==> config.mk <==
export PLATFORM = asap7
export DESIGN_NAME = instruction_fetch
export DESIGN_NICKNAME = d
export VERILOG_FILES = /design/src/rtl/instruction_fetch.sv
export SDC_FILE = /design/constraint.sdc
export NUM_CORES = 1
export LEC_CHECK = 0
export BUFFER_PORTS_ARGS = -buffer_cell BUFx2_ASAP7_75t_R
export CAP_MARGIN = 20
export CELL_PAD_IN_SITES_DETAIL_PLACEMENT = 0
export CELL_PAD_IN_SITES_GLOBAL_PLACEMENT = 2
export CORE_AREA = 1.5 1.5 23.8 24
export CORNER = TC
export CTS_CLUSTER_DIAMETER = 50
export CTS_CLUSTER_SIZE = 14
export DETAILED_ROUTE_END_ITERATION = 8
export DIE_AREA = 0 0 25.3 25.5
export PLACE_DENSITY = 0.91
export SKIP_LAST_GASP = 1
export SLEW_MARGIN = 20
export SYNTH_ARGS = -nofsm -noshare
export SYNTH_HDL_FRONTEND = slang
export SYNTH_SLANG_ARGS = --single-unit
==> constraint.sdc <==
# times in ps, capacitances in fF
create_clock -name clk -period 385 [get_ports clk]
set_input_delay 77 -clock clk [delete_from_list [all_inputs] [get_ports clk]]
set_output_delay 77 -clock clk [all_outputs]
set_load 3 [all_outputs]
==> src/rtl/instruction_fetch.sv <==
`default_nettype none
// ============================================================================
// Module      : instruction_fetch
// Description : Instruction fetch unit. Accepts fetch addresses from the PC,
//               issues at most one outstanding read to instruction memory and
//               buffers returned words (or fault entries) in a small FIFO that
//               feeds decode. Supports branch-redirect flush with discard of
//               any in-flight response.
// Ports       : clk, reset         - clock, synchronous active-high reset
//               pc_in/pc_valid/pc_ready        - fetch address handshake
//               imem_req/imem_addr             - memory read request
//               imem_rvalid/imem_rdata         - memory read response
//               instr_valid/instr_ready        - decode handshake
//               instr_out/instr_pc/instr_fault - queue head contents
//               flush              - discard queued and in-flight fetches
// Revision    : 1.0 - initial release
// ============================================================================
module instruction_fetch #(
  parameter int QDEPTH     = 2,
  parameter int IMEM_BYTES = 16
) (
  input  logic        clk,
  input  logic        reset,
  input  logic [63:0] pc_in,
  input  logic        pc_valid,
  output logic        pc_ready,
  output logic        imem_req,
  output logic [63:0] imem_addr,
  input  logic        imem_rvalid,
  input  logic [31:0] imem_rdata,
  output logic        instr_valid,
  input  logic        instr_ready,
  output logic [31:0] instr_out,
  output logic [63:0] instr_pc,
  output logic        instr_fault,
  input  logic        flush
);

  localparam int CW = $clog2(QDEPTH + 1);
  localparam int PW = (QDEPTH > 1) ? $clog2(QDEPTH) : 1;

  localparam logic [CW:0]   c_qdepth     = (CW + 1)'(QDEPTH);
  localparam logic [PW-1:0] c_last_ptr   = PW'(QDEPTH - 1);
  localparam logic [63:0]   c_imem_limit = 64'(IMEM_BYTES);
  localparam logic [31:0]   c_nop        = 32'h0000_0013;

  typedef enum logic [1:0] {
    IDLE     = 2'd0,
    WAIT_RSP = 2'd1,
    DRAIN    = 2'd2
  } state_e;

  // Control state
  state_e        state_q,  state_d;
  logic [CW-1:0] count_q,  count_d;
  logic [PW-1:0] wptr_q,   wptr_d;
  logic [PW-1:0] rptr_q,   rptr_d;
  logic          pending_q, pending_d;
  logic [63:0]   req_pc_q, req_pc_d;

  // Queue storage (contents are only observed when count_q != 0)
  logic [63:0] pc_mem_q  [QDEPTH];
  logic [31:0] ins_mem_q [QDEPTH];
  logic        flt_mem_q [QDEPTH];

  logic [CW:0] used;
  logic        accept;
  logic        addr_ok;
  logic        rsp_take;
  logic        enq;
  logic        deq;
  logic [63:0] enq_pc;
  logic [31:0] enq_ins;
  logic        enq_flt;

  function automatic logic [PW-1:0] ptr_inc(input logic [PW-1:0] p);
    return (p == c_last_ptr) ? '0 : p + 1'b1;
  endfunction

  // Handshake and enqueue decode
  always_comb begin
    // The outstanding request already owns a slot, so a response can always land.
    used      = {1'b0, count_q} + (CW + 1)'(pending_q);
    pc_ready  = (state_q == IDLE) && (used < c_qdepth) && !flush && !reset;
    accept    = pc_valid && pc_ready;
    addr_ok   = (pc_in[1:0] == 2'b00) && (pc_in < c_imem_limit);
    imem_req  = accept && addr_ok;
    imem_addr = pc_in;

    // A response arriving with flush is dropped.
    rsp_take  = (state_q == WAIT_RSP) && imem_rvalid && !flush;
    enq       = (accept && !addr_ok) || rsp_take;
    enq_pc    = rsp_take ? req_pc_q   : pc_in;
    enq_ins   = rsp_take ? imem_rdata : c_nop;
    enq_flt   = !rsp_take;
    deq       = instr_ready && (count_q != '0);
  end

  // Next-state logic
  always_comb begin
    state_d   = state_q;
    pending_d = pending_q;
    req_pc_d  = req_pc_q;
    count_d   = count_q;
    wptr_d    = wptr_q;
    rptr_d    = rptr_q;

    case (state_q)
      IDLE: begin
        if (imem_req) begin
          state_d   = WAIT_RSP;
          pending_d = 1'b1;
          req_pc_d  = pc_in;
        end
      end
      WAIT_RSP: begin
        if (imem_rvalid) begin
          state_d   = IDLE;
          pending_d = 1'b0;
        end else if (flush) begin
          // Response still owed by memory; swallow it before fetching again.
          state_d   = DRAIN;
          pending_d = 1'b0;
        end
      end
      DRAIN: begin
        if (imem_rvalid) begin
          state_d = IDLE;
        end
      end
      default: begin
        state_d   = IDLE;
        pending_d = 1'b0;
      end
    endcase

    if (flush) begin
      count_d = '0;
      wptr_d  = '0;
      rptr_d  = '0;
    end else begin
      if (enq) begin
        wptr_d = ptr_inc(wptr_q);
      end
      if (deq) begin
        rptr_d = ptr_inc(rptr_q);
      end
      case ({enq, deq})
        2'b10:   count_d = count_q + 1'b1;
        2'b01:   count_d = count_q - 1'b1;
        default: count_d = count_q;
      endcase
    end
  end

  always_ff @(posedge clk) begin
    if (reset) begin
      state_q   <= IDLE;
      pending_q <= 1'b0;
      req_pc_q  <= '0;
      count_q   <= '0;
      wptr_q    <= '0;
      rptr_q    <= '0;
    end else begin
      state_q   <= state_d;
      pending_q <= pending_d;
      req_pc_q  <= req_pc_d;
      count_q   <= count_d;
      wptr_q    <= wptr_d;
      rptr_q    <= rptr_d;
    end
  end

  always_ff @(posedge clk) begin
    if (!reset && !flush && enq) begin
      pc_mem_q[wptr_q]  <= enq_pc;
      ins_mem_q[wptr_q] <= enq_ins;
      flt_mem_q[wptr_q] <= enq_flt;
    end
  end

  // Head outputs are forced to zero when the queue is empty.
  always_comb begin
    instr_valid = (count_q != '0);
    instr_out   = instr_valid ? ins_mem_q[rptr_q] : '0;
    instr_pc    = instr_valid ? pc_mem_q[rptr_q]  : '0;
    instr_fault = instr_valid ? flt_mem_q[rptr_q] : 1'b0;
  end

endmodule
`default_nettype wire

==> results of run 1 <==
[logic make-up after synthesis]
kind of cell / count (synthesis) / share of synthesized area, %
AND/OR/NAND/NOR: 402 / 19.78
flip-flops: 266 / 42.91
XOR/XNOR: 2 / 0.1775
buffers and inverters: 320 / 12.00
AO/OA/AOI/OAI: 376 / 25.13
[registers in the layout, indices dropped and copies added, names as in the netlist, named ones only]
register and cells:
flt_mem_q 2, state_q 2, count_q 2, rptr_q 1, req_pc_q 64, ins_mem_q 64, wptr_q 1, pc_mem_q 128
pending_q 1
[layer usage]
layer / global-route usage (%) / vias to the layer above / routed length (µm)
M7: 0 / - / 0
M4: 2.494 / 166 / 442
M2: 18.56 / 6982 / 1818
M5: 1.815 / 0 / 185
M3: 16.13 / 728 / 2157
M1: - / 4985 / -
M6: 0 / 0 / 0
[final cells by class]
| type | count | area, µm² | area share [%] |
|---|---|---|---|
| clock buffer | 31 | 7.523 | 3.512 |
| inverter | 137 | 5.992 | 2.797 |
| multi-input combinational | 780 | 82.77 | 38.64 |
| sequential | 266 | 77.61 | 36.23 |
| tap | 164 | 4.782 | 2.233 |
| timing repair buffer | 367 | 35.53 | 16.59 |
[repair_timing]
item                       in CTS  in global routing
setup buffers                   8                  3
gates resized for setup        26                 98
hold buffers                    0                  0
setup endpoints to repair      93                 98
pin swaps                      15                 24
cloned                          3                  9
[per-stage QoR]
stage	instance area [µm²]	cells	hold slack, ps	total power [W]	setup TNS, ps
6_report	214.2	1745	7.167	0.001941	-643.4
5_1_grt	214.2	1745	4.264	0.001989	-1310
3_5_place_dp	198.6	1692	52.24	0.001248	-5488
4_1_cts	208.5	1734	5.339	0.001932	-62.94
2_1_floorplan	180.7	1366	50.69	0.001186	0
3_3_place_gp	198.6	1692	51.76	0.001243	-4808
[power breakdown]
part	total [W]	leakage (nW)	internal [W]	switching, W
combinational	0.000248	145	0.000131	0.000117
sequential	0.000997	58.8	0.000934	0.0000628
clock	0.000695	11.5	0.000400	0.000295
[placed cells by master (no fill, tap or decap), types with 2 or more instances in the layout]
cell type    n
AND2x2       9
BUFx8        4
OA211x2    103
BUFx4f       5
NAND2x2     23
BUFx16f     24
NAND2x1    206
AND3x1       2
OA21x2      13
BUFx3       59
AO32x1      58
OR3x1       13
OAI22x1    124
DFFHQNx1   264
BUFx2      233
NOR2x1     124
BUFx6f      61
BUFx10       2
OAI21x1      2
AOI21x1      7
BUFx12f      7
AO21x1      67
OR4x1       15
INVx1      137
AND4x1       2
OR5x1        5
[worst max-delay path by stage]
stage               cells past startpoint              end        from
floorplan                               9  pc_mem_q[0][21]   pc_in[10]
finish                                  4     instr_pc[63]  count_q[0]
global route                            4     instr_pc[63]  count_q[0]
global placement                        9     req_pc_q[13]   pc_in[24]
CTS                                     4     instr_pc[46]        flop
detailed placement                      9     req_pc_q[41]   pc_in[24]
[worst reg2reg max path: cells and delay by family (launching register included)]
family                 cells  stage delay (ps)
AND/OR/NAND/NOR            3              139
buffers and inverters      2               67
flip-flops                 1               63
AO/OA/AOI/OAI              2               45
==> impl_results.md, run 1 <==
- Run status: finished with violations
- Failing checks: setup timing
- Layout Nets: around 1,700
- Top cell type by total area after synthesis: DFFHQNx1
- Clock sinks: 266
- HP Start: reset
- Die Width: 25.30 µm
- Pleak: 215.3 nW
- R2r worst-path depth: 7
- Crit-path slowest cell: OA211x2
- CP Max Fanout: 39
- Syn_area_per_cell: 0.1323 µm²
- Syn Inst Count: 1,366
- Share of layout cells above drive strength 1: between 30% and 40%
- Origin of the critical flop-to-flop path: state_q[1]
- Area delta synth->final: 18.51%
- Post-placement worst setup slack: -30.15 ps
- Routed WL per cell: 2.638 µm
- CTS buffer count: 22
- I/O Buffers: ~270
- DPL Wire Length: 3.100 mm
- Std-Cell Rows: 82
- Main synth FF type: DFFHQNx1
- H-tree levels: 1
- Worst path cell trace: NAND2x1 > BUFx12 > OA211x2 > BUFx2
- Slew headroom: 50.27%
- Slowest stage delay, CP: 70 ps
- Max Slew Vio Count: 0
- Largest net degree at the start of global routing: 79
- CP startpoint kind: flop
- DR pass1 iterations: 4
- Core ar.: 492.6 µm²
- Die height: 25.50 µm
- Syn_nets: 1,468
- Reg-to-reg critical path endpoint: pc_mem_q[0][36]
- Peak Freq: about 2.4 GHz
- Critical Path End Type: output port
- Most area-consuming cells after synthesis: DFFHQNx1, NAND2x1, OAI22x1
- Buffers and inverters on the worst path: 2
- Pwr Density: 9060 nW/µm²
- Vias after detailed routing: between 10,000 and 15,000
- Io pins: 266
- Antenna Cells: 0
- Post-Route Utilization: 43.49%
- All-Layer GR Usage: around 8%
- Detailed Route Iter0 Violations: 255
- DRC Markers: 0
- R2r setup slk: approximately 50 ps
- VDD IR max: 3.014 mV
- Sequential fraction of the synthesis area: 42.91%
- Initial Util: 36.69%
- Setup violations, final: 68
- Clock Latency Late Sink: between 90 and 100 ps
- Post-synth ARST share: 0%
- Least-Margin Pin Slew: 159.1 ps
- Cell variety after synth: 30
- Critical path class: flop to output port
- CTS tree: done
- Worst EP required: 308 ps
- Die area: 645.2 µm²
- Hold path depth: 2
- Max_cap viols: 0
- Antenna Nets Post-Route: 0
- Final Hold Vio Count: 0
- Share of the synthesized area in the top cell type: 42.91%
- Clock transition at path regs: 13 ps
- Total detailed-routing wirelength: between 4 and 5 mm
- Hold Path Sink: pending_q
- Min setup slack post-route: -28.73 ps
- Number of fill cells: 2,391
- Synth Register Bits: ~270
- Synth Cell Area: 180.7 µm²
- DR vias/cell: between 7 and 8
- Placer Congestion: 0.5495
- Worst path top cell family by delay: compound AO/OA/AOI/OAI gates
- Worst hold path class: input port to flop
- Period utilization: 107.5%
- Clk buf depth: 3
- Congestion Overflow GR: 0
- Top post-synthesis cells by count: DFFHQNx1, NAND2x1, BUFx2
- CP Data Arrival Time: between 300 and 400 ps
- Final Skew: 11.96 ps
- Vias in the first global route: 11,650
- Fin crit period: between 400 and 500 ps
- CTS Root Cell: BUFx8
- First-pass GRT wire length: 6.599 mm
- Count leader, synth: DFFHQNx1
- RSZ-0062 raised after global routing: true
- YS warnings: 1
No activity file was read; power rests on OpenSTA's default activity.
==> run 2, diff against run 1 <==
--- a/constraint.sdc
+++ b/constraint.sdc
@@ -4,2 +4,2 @@
 set_output_delay 77 -clock clk [all_outputs]
-set_load 3 [all_outputs]
+set_load 0.5 [all_outputs]
==> impl_results.md, run 2 (synthesized netlist as in run 1, its figures left out) <==
- Hold path depth: 2 (unchanged)
- Largest net degree at the start of global routing: 119 (was 79)
- Max Slew Vio Count: 0 (unchanged)
- Placed insts: 1,682 (was 1,692)
- Worst hold path class: input port to flop (unchanged)
- Die Width: 25.30 µm (unchanged)
- Routed wl M3: 2.038 mm (was 2.157 mm)
- Most flops, register: pc_mem_q (unchanged)
- Critical path class: flop to output port (unchanged)
- Peak Freq: 2.516 GHz (was 2.417 GHz)
- Core ar.: 492.6 µm² (unchanged)
- Non-Filler Instances: 1,726 (was 1,745)
- CTS buffer count: 22 (unchanged)
- Detailed Route Iter0 Violations: 234 (was 255)
- Final Skew: 9.287 ps (was 11.96 ps)
- Slowest stage delay, CP: 80 ps (was 70 ps)
- HP Start: reset (unchanged)
- All-Layer GR Usage: 7.877% (was 8.016%)
- Worst path cell trace: BUFx10 > OA211x2 > BUFx2 (was NAND2x1 > BUFx12 > OA211x2 > BUFx2)
- CTS Root Cell: BUFx8 (unchanged)
- Final Hold Vio Count: 0 (unchanged)
- CP startpoint kind: flop (unchanged)
- Clock Latency Late Sink: 92 ps (was 93 ps)
- Hold Path Sink: pending_q (unchanged)
- Crit-path slowest cell: DFFHQNx3 (was OA211x2)
- Antenna Cells: 0 (unchanged)
- Slew headroom: 59.96% (was 50.27%)
- Die height: 25.50 µm (unchanged)
- I/O Buffers: 265 (unchanged)
- First-pass GRT wire length: 6.501 mm (was 6.599 mm)
- Vias in the first global route: 11,550 (was 11,650)
- Congestion Overflow GR: 0 (unchanged)
- DPL Wire Length: 3.093 mm (was 3.100 mm)
- CTS tree: done (unchanged)
- Clock transition at path regs: 13 ps (about the same)
- Fin crit period: 397.5 ps (was 413.7 ps)
- M4 wire len: 406 µm (was 442 µm)
- CP Data Arrival Time: 320 ps (was 337 ps)
- Std-Cell Rows: 82 (unchanged)
- Placer Congestion: 0.5541 (was 0.5495)
- Number of fill cells: 2,415 (was 2,391)
- Layout Nets: 1,657 (was 1,676)
- R2r setup slk: 44 ps (was 50 ps)
- M2 wire length: 1.754 mm (was 1.818 mm)
- Most frequent cells in the layout: BUFx2, DFFHQNx1, NAND2x1, INVx1 (was DFFHQNx1, BUFx2, NAND2x1, INVx1)
- Worst EP required: 308 ps (about the same)
- CP Max Fanout: 76 (was 39)
- Share of layout cells above drive strength 1: 32.78% (was 34.91%)
- Post-placement worst setup slack: -26.94 ps (was -30.15 ps)
- Most common cell after layout, fill and taps aside: BUFx2 (was DFFHQNx1)
- H-tree levels: 1 (unchanged)
- Routed WL per cell: 2.543 µm (was 2.638 µm)
- Area delta synth->final: 14.42% (was 18.51%)
- Top Registers: pc_mem_q (128), ins_mem_q (64), req_pc_q (64) (unchanged)
- Total detailed-routing wirelength: 4.389 mm (was 4.603 mm)
- Clk buf depth: 3 (unchanged)
- Max_cap viols: 0 (unchanged)
- DR vias/cell: 7.382 (was 7.370)
- Min setup slack post-route: -12.49 ps (was -28.73 ps)
- R2r worst-path depth: 6 (was 7)
- Antenna Nets Post-Route: 0 (unchanged)
- RSZ-0062 raised after global routing: true (unchanged)
- Clock sinks: 266 (unchanged)
- Vias after detailed routing: 12,740 (was 12,860)
- Io pins: 266 (unchanged)
- Failing checks: setup timing (unchanged)
- Pleak: 195.9 nW (was 215.3 nW)
- Max reg flops: 128 (unchanged)
- Run status: finished with violations (unchanged)
- Setup violations, final: 35 (was 68)
- Pwr Density: 9194 nW/µm² (was 9060 nW/µm²)
- DRC Markers: 0 (unchanged)
- Post-Route Utilization: 41.99% (was 43.49%)
- Reg-to-reg critical path endpoint: pc_mem_q[1][47] (was pc_mem_q[0][36])
- Origin of the critical flop-to-flop path: state_q[1] (unchanged)
- Period utilization: 103.2% (was 107.5%)
- VDD IR max: 3.579 mV (was 3.014 mV)
- Least-Margin Pin Slew: 128.1 ps (was 159.1 ps)
- Initial Util: 36.69% (unchanged)
- Critical Path End Type: output port (unchanged)
- DR pass1 iterations: 4 (unchanged)
- Die area: 645.2 µm² (unchanged)
==> run 2: report_power, final <==
| group | leakage, nW | switching [W] | internal, W |
|---|---|---|---|
| logic | 126 | 0.0000992 | 0.000116 |
| registers | 58.8 | 0.0000560 | 0.000934 |
| clock network | 11.5 | 0.000296 | 0.000400 |
==> run 2: routing by layer <==
layer  vias up  global-route usage (%)  share of wire (%)
M1        4947                       -                  -
M2        6931                   18.14                 40
M3         692                   15.55                 46
M4         172                   2.661                9.3
M5           0                   2.077                4.3
M6           0                       0                  0
M7           -                       0                  0
==> run 2: final cells by class <==
cell class              instances  area, µm²  area share [%]
well taps                     164      4.782           2.312
flip-flops and latches        266      77.61           37.53
clock buffers                  31      7.523           3.638
multi-input cells             780      81.55           39.43
inverters                     137      5.992           2.897
repair buffers                348      29.36           14.20
==> run 2: worst max path at each step <==
stage / from / to / slack, ps / cells after the start
global route: flop / instr_out[5] / -21 / 4
floorplan: pc_in[10] / pc_mem_q[0][21] / 23 / 9
CTS: pc_in[49] / imem_req / -2 / 7
finish: flop / instr_out[13] / -12 / 3
detailed placement: pc_in[29] / pc_mem_q[1][43] / -27 / 8
global placement: pc_in[29] / imem_req / -27 / 7
==> run 2: metrics by stage <==
step                total power (W)  setup TNS [ps]  hold WS [ps]  area [µm²]
floorplan                  0.001169               0         50.69       180.7
global placement           0.001224           -4866         51.95       197.5
detailed placement         0.001228           -4704         52.25       197.5
CTS                        0.001912          -3.187         4.779       205.6
global route               0.001953          -848.0         3.516       206.8
finish                     0.001902          -186.5         8.898       206.8
==> run 2: worst max-delay path, delay by kind of cell, from the launching register on <==
family          cells  cell delay, ps
flops               1              80
buf+inv             2              63
compound gates      1              57
==> run 2: what timing repair did <==
| action | in CTS | in global routing |
|---|---|---|
| setup endpoints to repair | 95 | 97 |
| resized for setup | 7 | 3 |
| setup buffers | 6 | 5 |
| pin swaps | 29 | 36 |
| gates cloned | 0 | 2 |
| hold buffers | 0 | 0 |
==> run 3, diff against run 2 <==
Settings changed: ABC_AREA from default to 1, CORE_AREA 1.5 1.5 23.8 24 to 1.5 1.5 24.8 25, DIE_AREA 0 0 25.3 25.5 to 0 0 26.3 26.5, SLEW_MARGIN 20 to default.
==> impl_results.md, run 3 <==
- Run status: finished with violations (unchanged)
- R2r setup slk: 2 ps (was 44 ps)
- Worst path cell trace: BUFx3 > AO21x1 > AND3x2 > AOI21x1 > BUFx24 > OAI21x1 > OAI21x1 (was BUFx10 > OA211x2 > BUFx2)
- Top cell type by total area after synthesis: DFFHQNx1 (unchanged)
- Placed Area: 209.7 µm² (was 197.5 µm²)
- Io pins: 266 (unchanged)
- Final setup TNS: 0 ps (was -186.5 ps)
- CTS buffer count: 22 (unchanged)
- HP Start: reset (unchanged)
- CP startpoint kind: flop (unchanged)
- DR pass1 iterations: 4 (unchanged)
- Vias after detailed routing: 13,750 (was 12,740)
- Most flops, register: pc_mem_q (unchanged)
- Pleak: 208.5 nW (was 195.9 nW)
- Initial Util: 35.81% (was 36.69%)
- Count leader, synth: OAI21x1 (was DFFHQNx1)
- Clock transition at path regs: 13 ps (about the same)
- Placed insts: 1,904 (was 1,682)
- Pwr Density: 9074 nW/µm² (was 9194 nW/µm²)
- Crit-path slowest cell: DFFHQNx1 (was DFFHQNx3)
- Peak Freq: 2.611 GHz (was 2.516 GHz)
- R2r worst-path depth: 7 (was 6)
- Final Skew: 10.10 ps (was 9.287 ps)
- Core ar.: 540.4 µm² (was 492.6 µm²)
- YS warnings: 1 (unchanged)
- Clock Latency Late Sink: 94 ps (was 92 ps)
- Most frequent cells in the layout: OAI21x1, BUFx2, INVx1, DFFHQNx1, NAND2x1 (was BUFx2, DFFHQNx1, NAND2x1, INVx1)
- Die area: 697.0 µm² (was 645.2 µm²)
- Antenna Nets Post-Route: 0 (unchanged)
- Hold path depth: 2 (unchanged)
- Top post-synthesis cells by count: OAI21x1, INVx1, DFFHQNx1 (was DFFHQNx1, NAND2x1, BUFx2)
- DR vias/cell: 7.072 (was 7.382)
- VDD IR max: 3.372 mV (was 3.579 mV)
- Antenna Cells: 0 (unchanged)
- DRC Markers: 0 (unchanged)
- Non-Filler Instances: 1,944 (was 1,726)
- Syn_area_per_cell: 0.1199 µm² (was 0.1323 µm²)
- Total detailed-routing wirelength: 4.636 mm (was 4.389 mm)
- Reg-to-reg critical path endpoint: pc_mem_q[1][22] (was pc_mem_q[1][47])
- CTS Root Cell: BUFx8 (unchanged)
- Die height: 26.50 µm (was 25.50 µm)
- Buffers and inverters on the worst path: 2 (unchanged)
- CTS tree: done (unchanged)
- Post-synth ARST share: 0% (unchanged)
- Hold Path Sink: state_q[1] (was pending_q)
- Clock sinks: 266 (unchanged)
- Failing checks: slew limit (was setup timing)
- Setup violations, final: 0 (was 35)
- All-Layer GR Usage: 7.793% (was 7.877%)
- CP Max Fanout: 66 (was 76)
- Synth Cell Area: 193.5 µm² (was 180.7 µm²)
- Cell variety after synth: 22 (was 30)
- Detailed Route Iter0 Violations: 241 (was 234)
- Min setup slack post-route: 1.984 ps (was -12.49 ps)
- Slowest stage delay, CP: 57 ps (was 80 ps)
- Sequential fraction of the synthesis area: 40.08% (was 42.91%)
- Fin crit period: 383.0 ps (was 397.5 ps)
- Most common cell after layout, fill and taps aside: OAI21x1 (was BUFx2)
- First-pass GRT wire length: 7.018 mm (was 6.501 mm)
- Post-CTS Hold Fix Bufs: 0 (unchanged)
- Share of the synthesized area in the top cell type: 40.08% (was 42.91%)
- Placer Congestion: 0.5546 (was 0.5541)
- Worst EP required: 464 ps (was 308 ps)
- Period utilization: 99.48% (was 103.2%)
- Final Hold Vio Count: 0 (unchanged)
- Worst path top cell family by delay: compound AO/OA/AOI/OAI gates (was flip-flops)
- Max_cap viols: 0 (unchanged)
- Syn Inst Count: 1,614 (was 1,366)
- Critical Path End Type: flop (was output port)
- Most area-consuming cells after synthesis: DFFHQNx1, OAI21x1, BUFx2 (was DFFHQNx1, NAND2x1, OAI22x1)
- Top Registers: pc_mem_q (128), ins_mem_q (64), req_pc_q (64) (unchanged)
- Max Slew Vio Count: 11 (was 0)
- Origin of the critical flop-to-flop path: count_q[1] (was state_q[1])
- Critical path class: flop to flop (was flop to output port)
- Clk buf depth: 3 (unchanged)
- Synth Register Bits: 266 (unchanged)
- Vias in the first global route: 12,920 (was 11,550)
- Post-placement worst setup slack: 0.6179 ps (was -26.94 ps)
- Least-Margin Pin Slew: 326.7 ps (was 128.1 ps)
- Worst hold path class: input port to flop (unchanged)
- Congestion Overflow GR: 0 (unchanged)
- Max reg flops: 128 (unchanged)
- I/O Buffers: 265 (unchanged)
- DPL Wire Length: 3.145 mm (was 3.093 mm)
- H-tree levels: 1 (unchanged)
- Final Instance Area: 218.8 µm² (was 206.8 µm²)
- Slew headroom: -2.097% (was 59.96%)
- RSZ-0062 raised after global routing: false (was true)
- Area delta synth->final: 13.04% (was 14.42%)
- Largest net degree at the start of global routing: 133 (was 119)
- CP Data Arrival Time: 462 ps (was 320 ps)
- Routed WL per cell: 2.385 µm (was 2.543 µm)
- Share of layout cells above drive strength 1: 26.75% (was 32.78%)
- Main synth FF type: DFFHQNx1 (unchanged)
- Std-Cell Rows: 86 (was 82)
- Worst path most repeated cell: OAI21x1
- Die Width: 26.30 µm (was 25.30 µm)
- Layout Nets: 1,866 (was 1,657)
- Syn_nets: 1,716 (was 1,468)
run 3: changes by cell type in the layout (fill, tap and decap cells not counted), moves of 13 or more:
cell	delta
OAI21x1	+289
INVx1	+130
OAI22x1	-124
NAND2x1	-103
AND3x1	+91
AO32x1	-58
BUFx3	-37
AO21x1	+30
OR4x1	+14
NOR2x1	-13
run 3: logic make-up after synthesis:
kind of cell	count (synthesis)	synth area share, %
buf+inv	459	13.24
xor+xnor	2	0.1657
flops	266	40.08
simple gates	383	17.66
compound gates	504	28.86
run 3: how the worst max path moves through the flow:
stage / from / slack [ps] / end / cells after the start
final: count_q[1] / 2 / pc_mem_q[1][22] / 7
after global routing: flop / 0.4 / instr_pc[7] / 5
after detailed placement: reset / 0.6 / ins_mem_q[1][0] / 8
after CTS: count_q[0] / 6 / instr_pc[43] / 5
after floorplan: reset / 37 / pc_mem_q[0][37] / 10
after global placement: reset / 7 / ins_mem_q[1][0] / 8
run 3: layout make-up:
type / count / area, µm²
timing repair buffer: 314 / 26.17
inverter: 271 / 11.98
fill: 2661 / 321.6
clock buffer: 32 / 7.596
tap: 172 / 5.016
multi-input combinational: 889 / 90.43
sequential: 266 / 77.59
run 3: layer usage:
metal / GRT usage (%) / wire length (µm) / vias up
M1: - / - / 5455
M2: 18.14 / 1901 / 7423
M3: 15.36 / 2135 / 696
M4: 2.416 / 414 / 171
M5: 1.995 / 184 / 2
M6: 0 / 1 / 0
M7: 0 / 0 / -
run 3: stage by stage:
| stage | util [%] | hold WS [ps] | total power (W) |
|---|---|---|---|
| finish | 40.48 | 10.62 | 0.001985 |
| global route | 40.48 | 5.946 | 0.002043 |
| CTS | 40.37 | 8.348 | 0.001997 |
| detailed placement | 38.80 | 53.54 | 0.001303 |
| global placement | 38.80 | 53.00 | 0.001298 |
| floorplan | - | 52.06 | 0.001243 |
run 3: what timing repair did:
| action | in CTS | in global routing |
|---|---|---|
| resized for setup | 6 | 3 |
| pin swaps | 0 | 2 |
| setup buffers | 5 | 2 |
| endpoints found under the setup margin | 96 | 66 |
| cloned | 0 | 1 |
run 3: power breakdown:
group	switching, W	total (W)	internal (W)	leakage, nW
combinational	0.000157	0.000291	0.000133	138
sequential	0.0000483	0.000989	0.000941	59.2
clock	0.000303	0.000705	0.000403	11.6
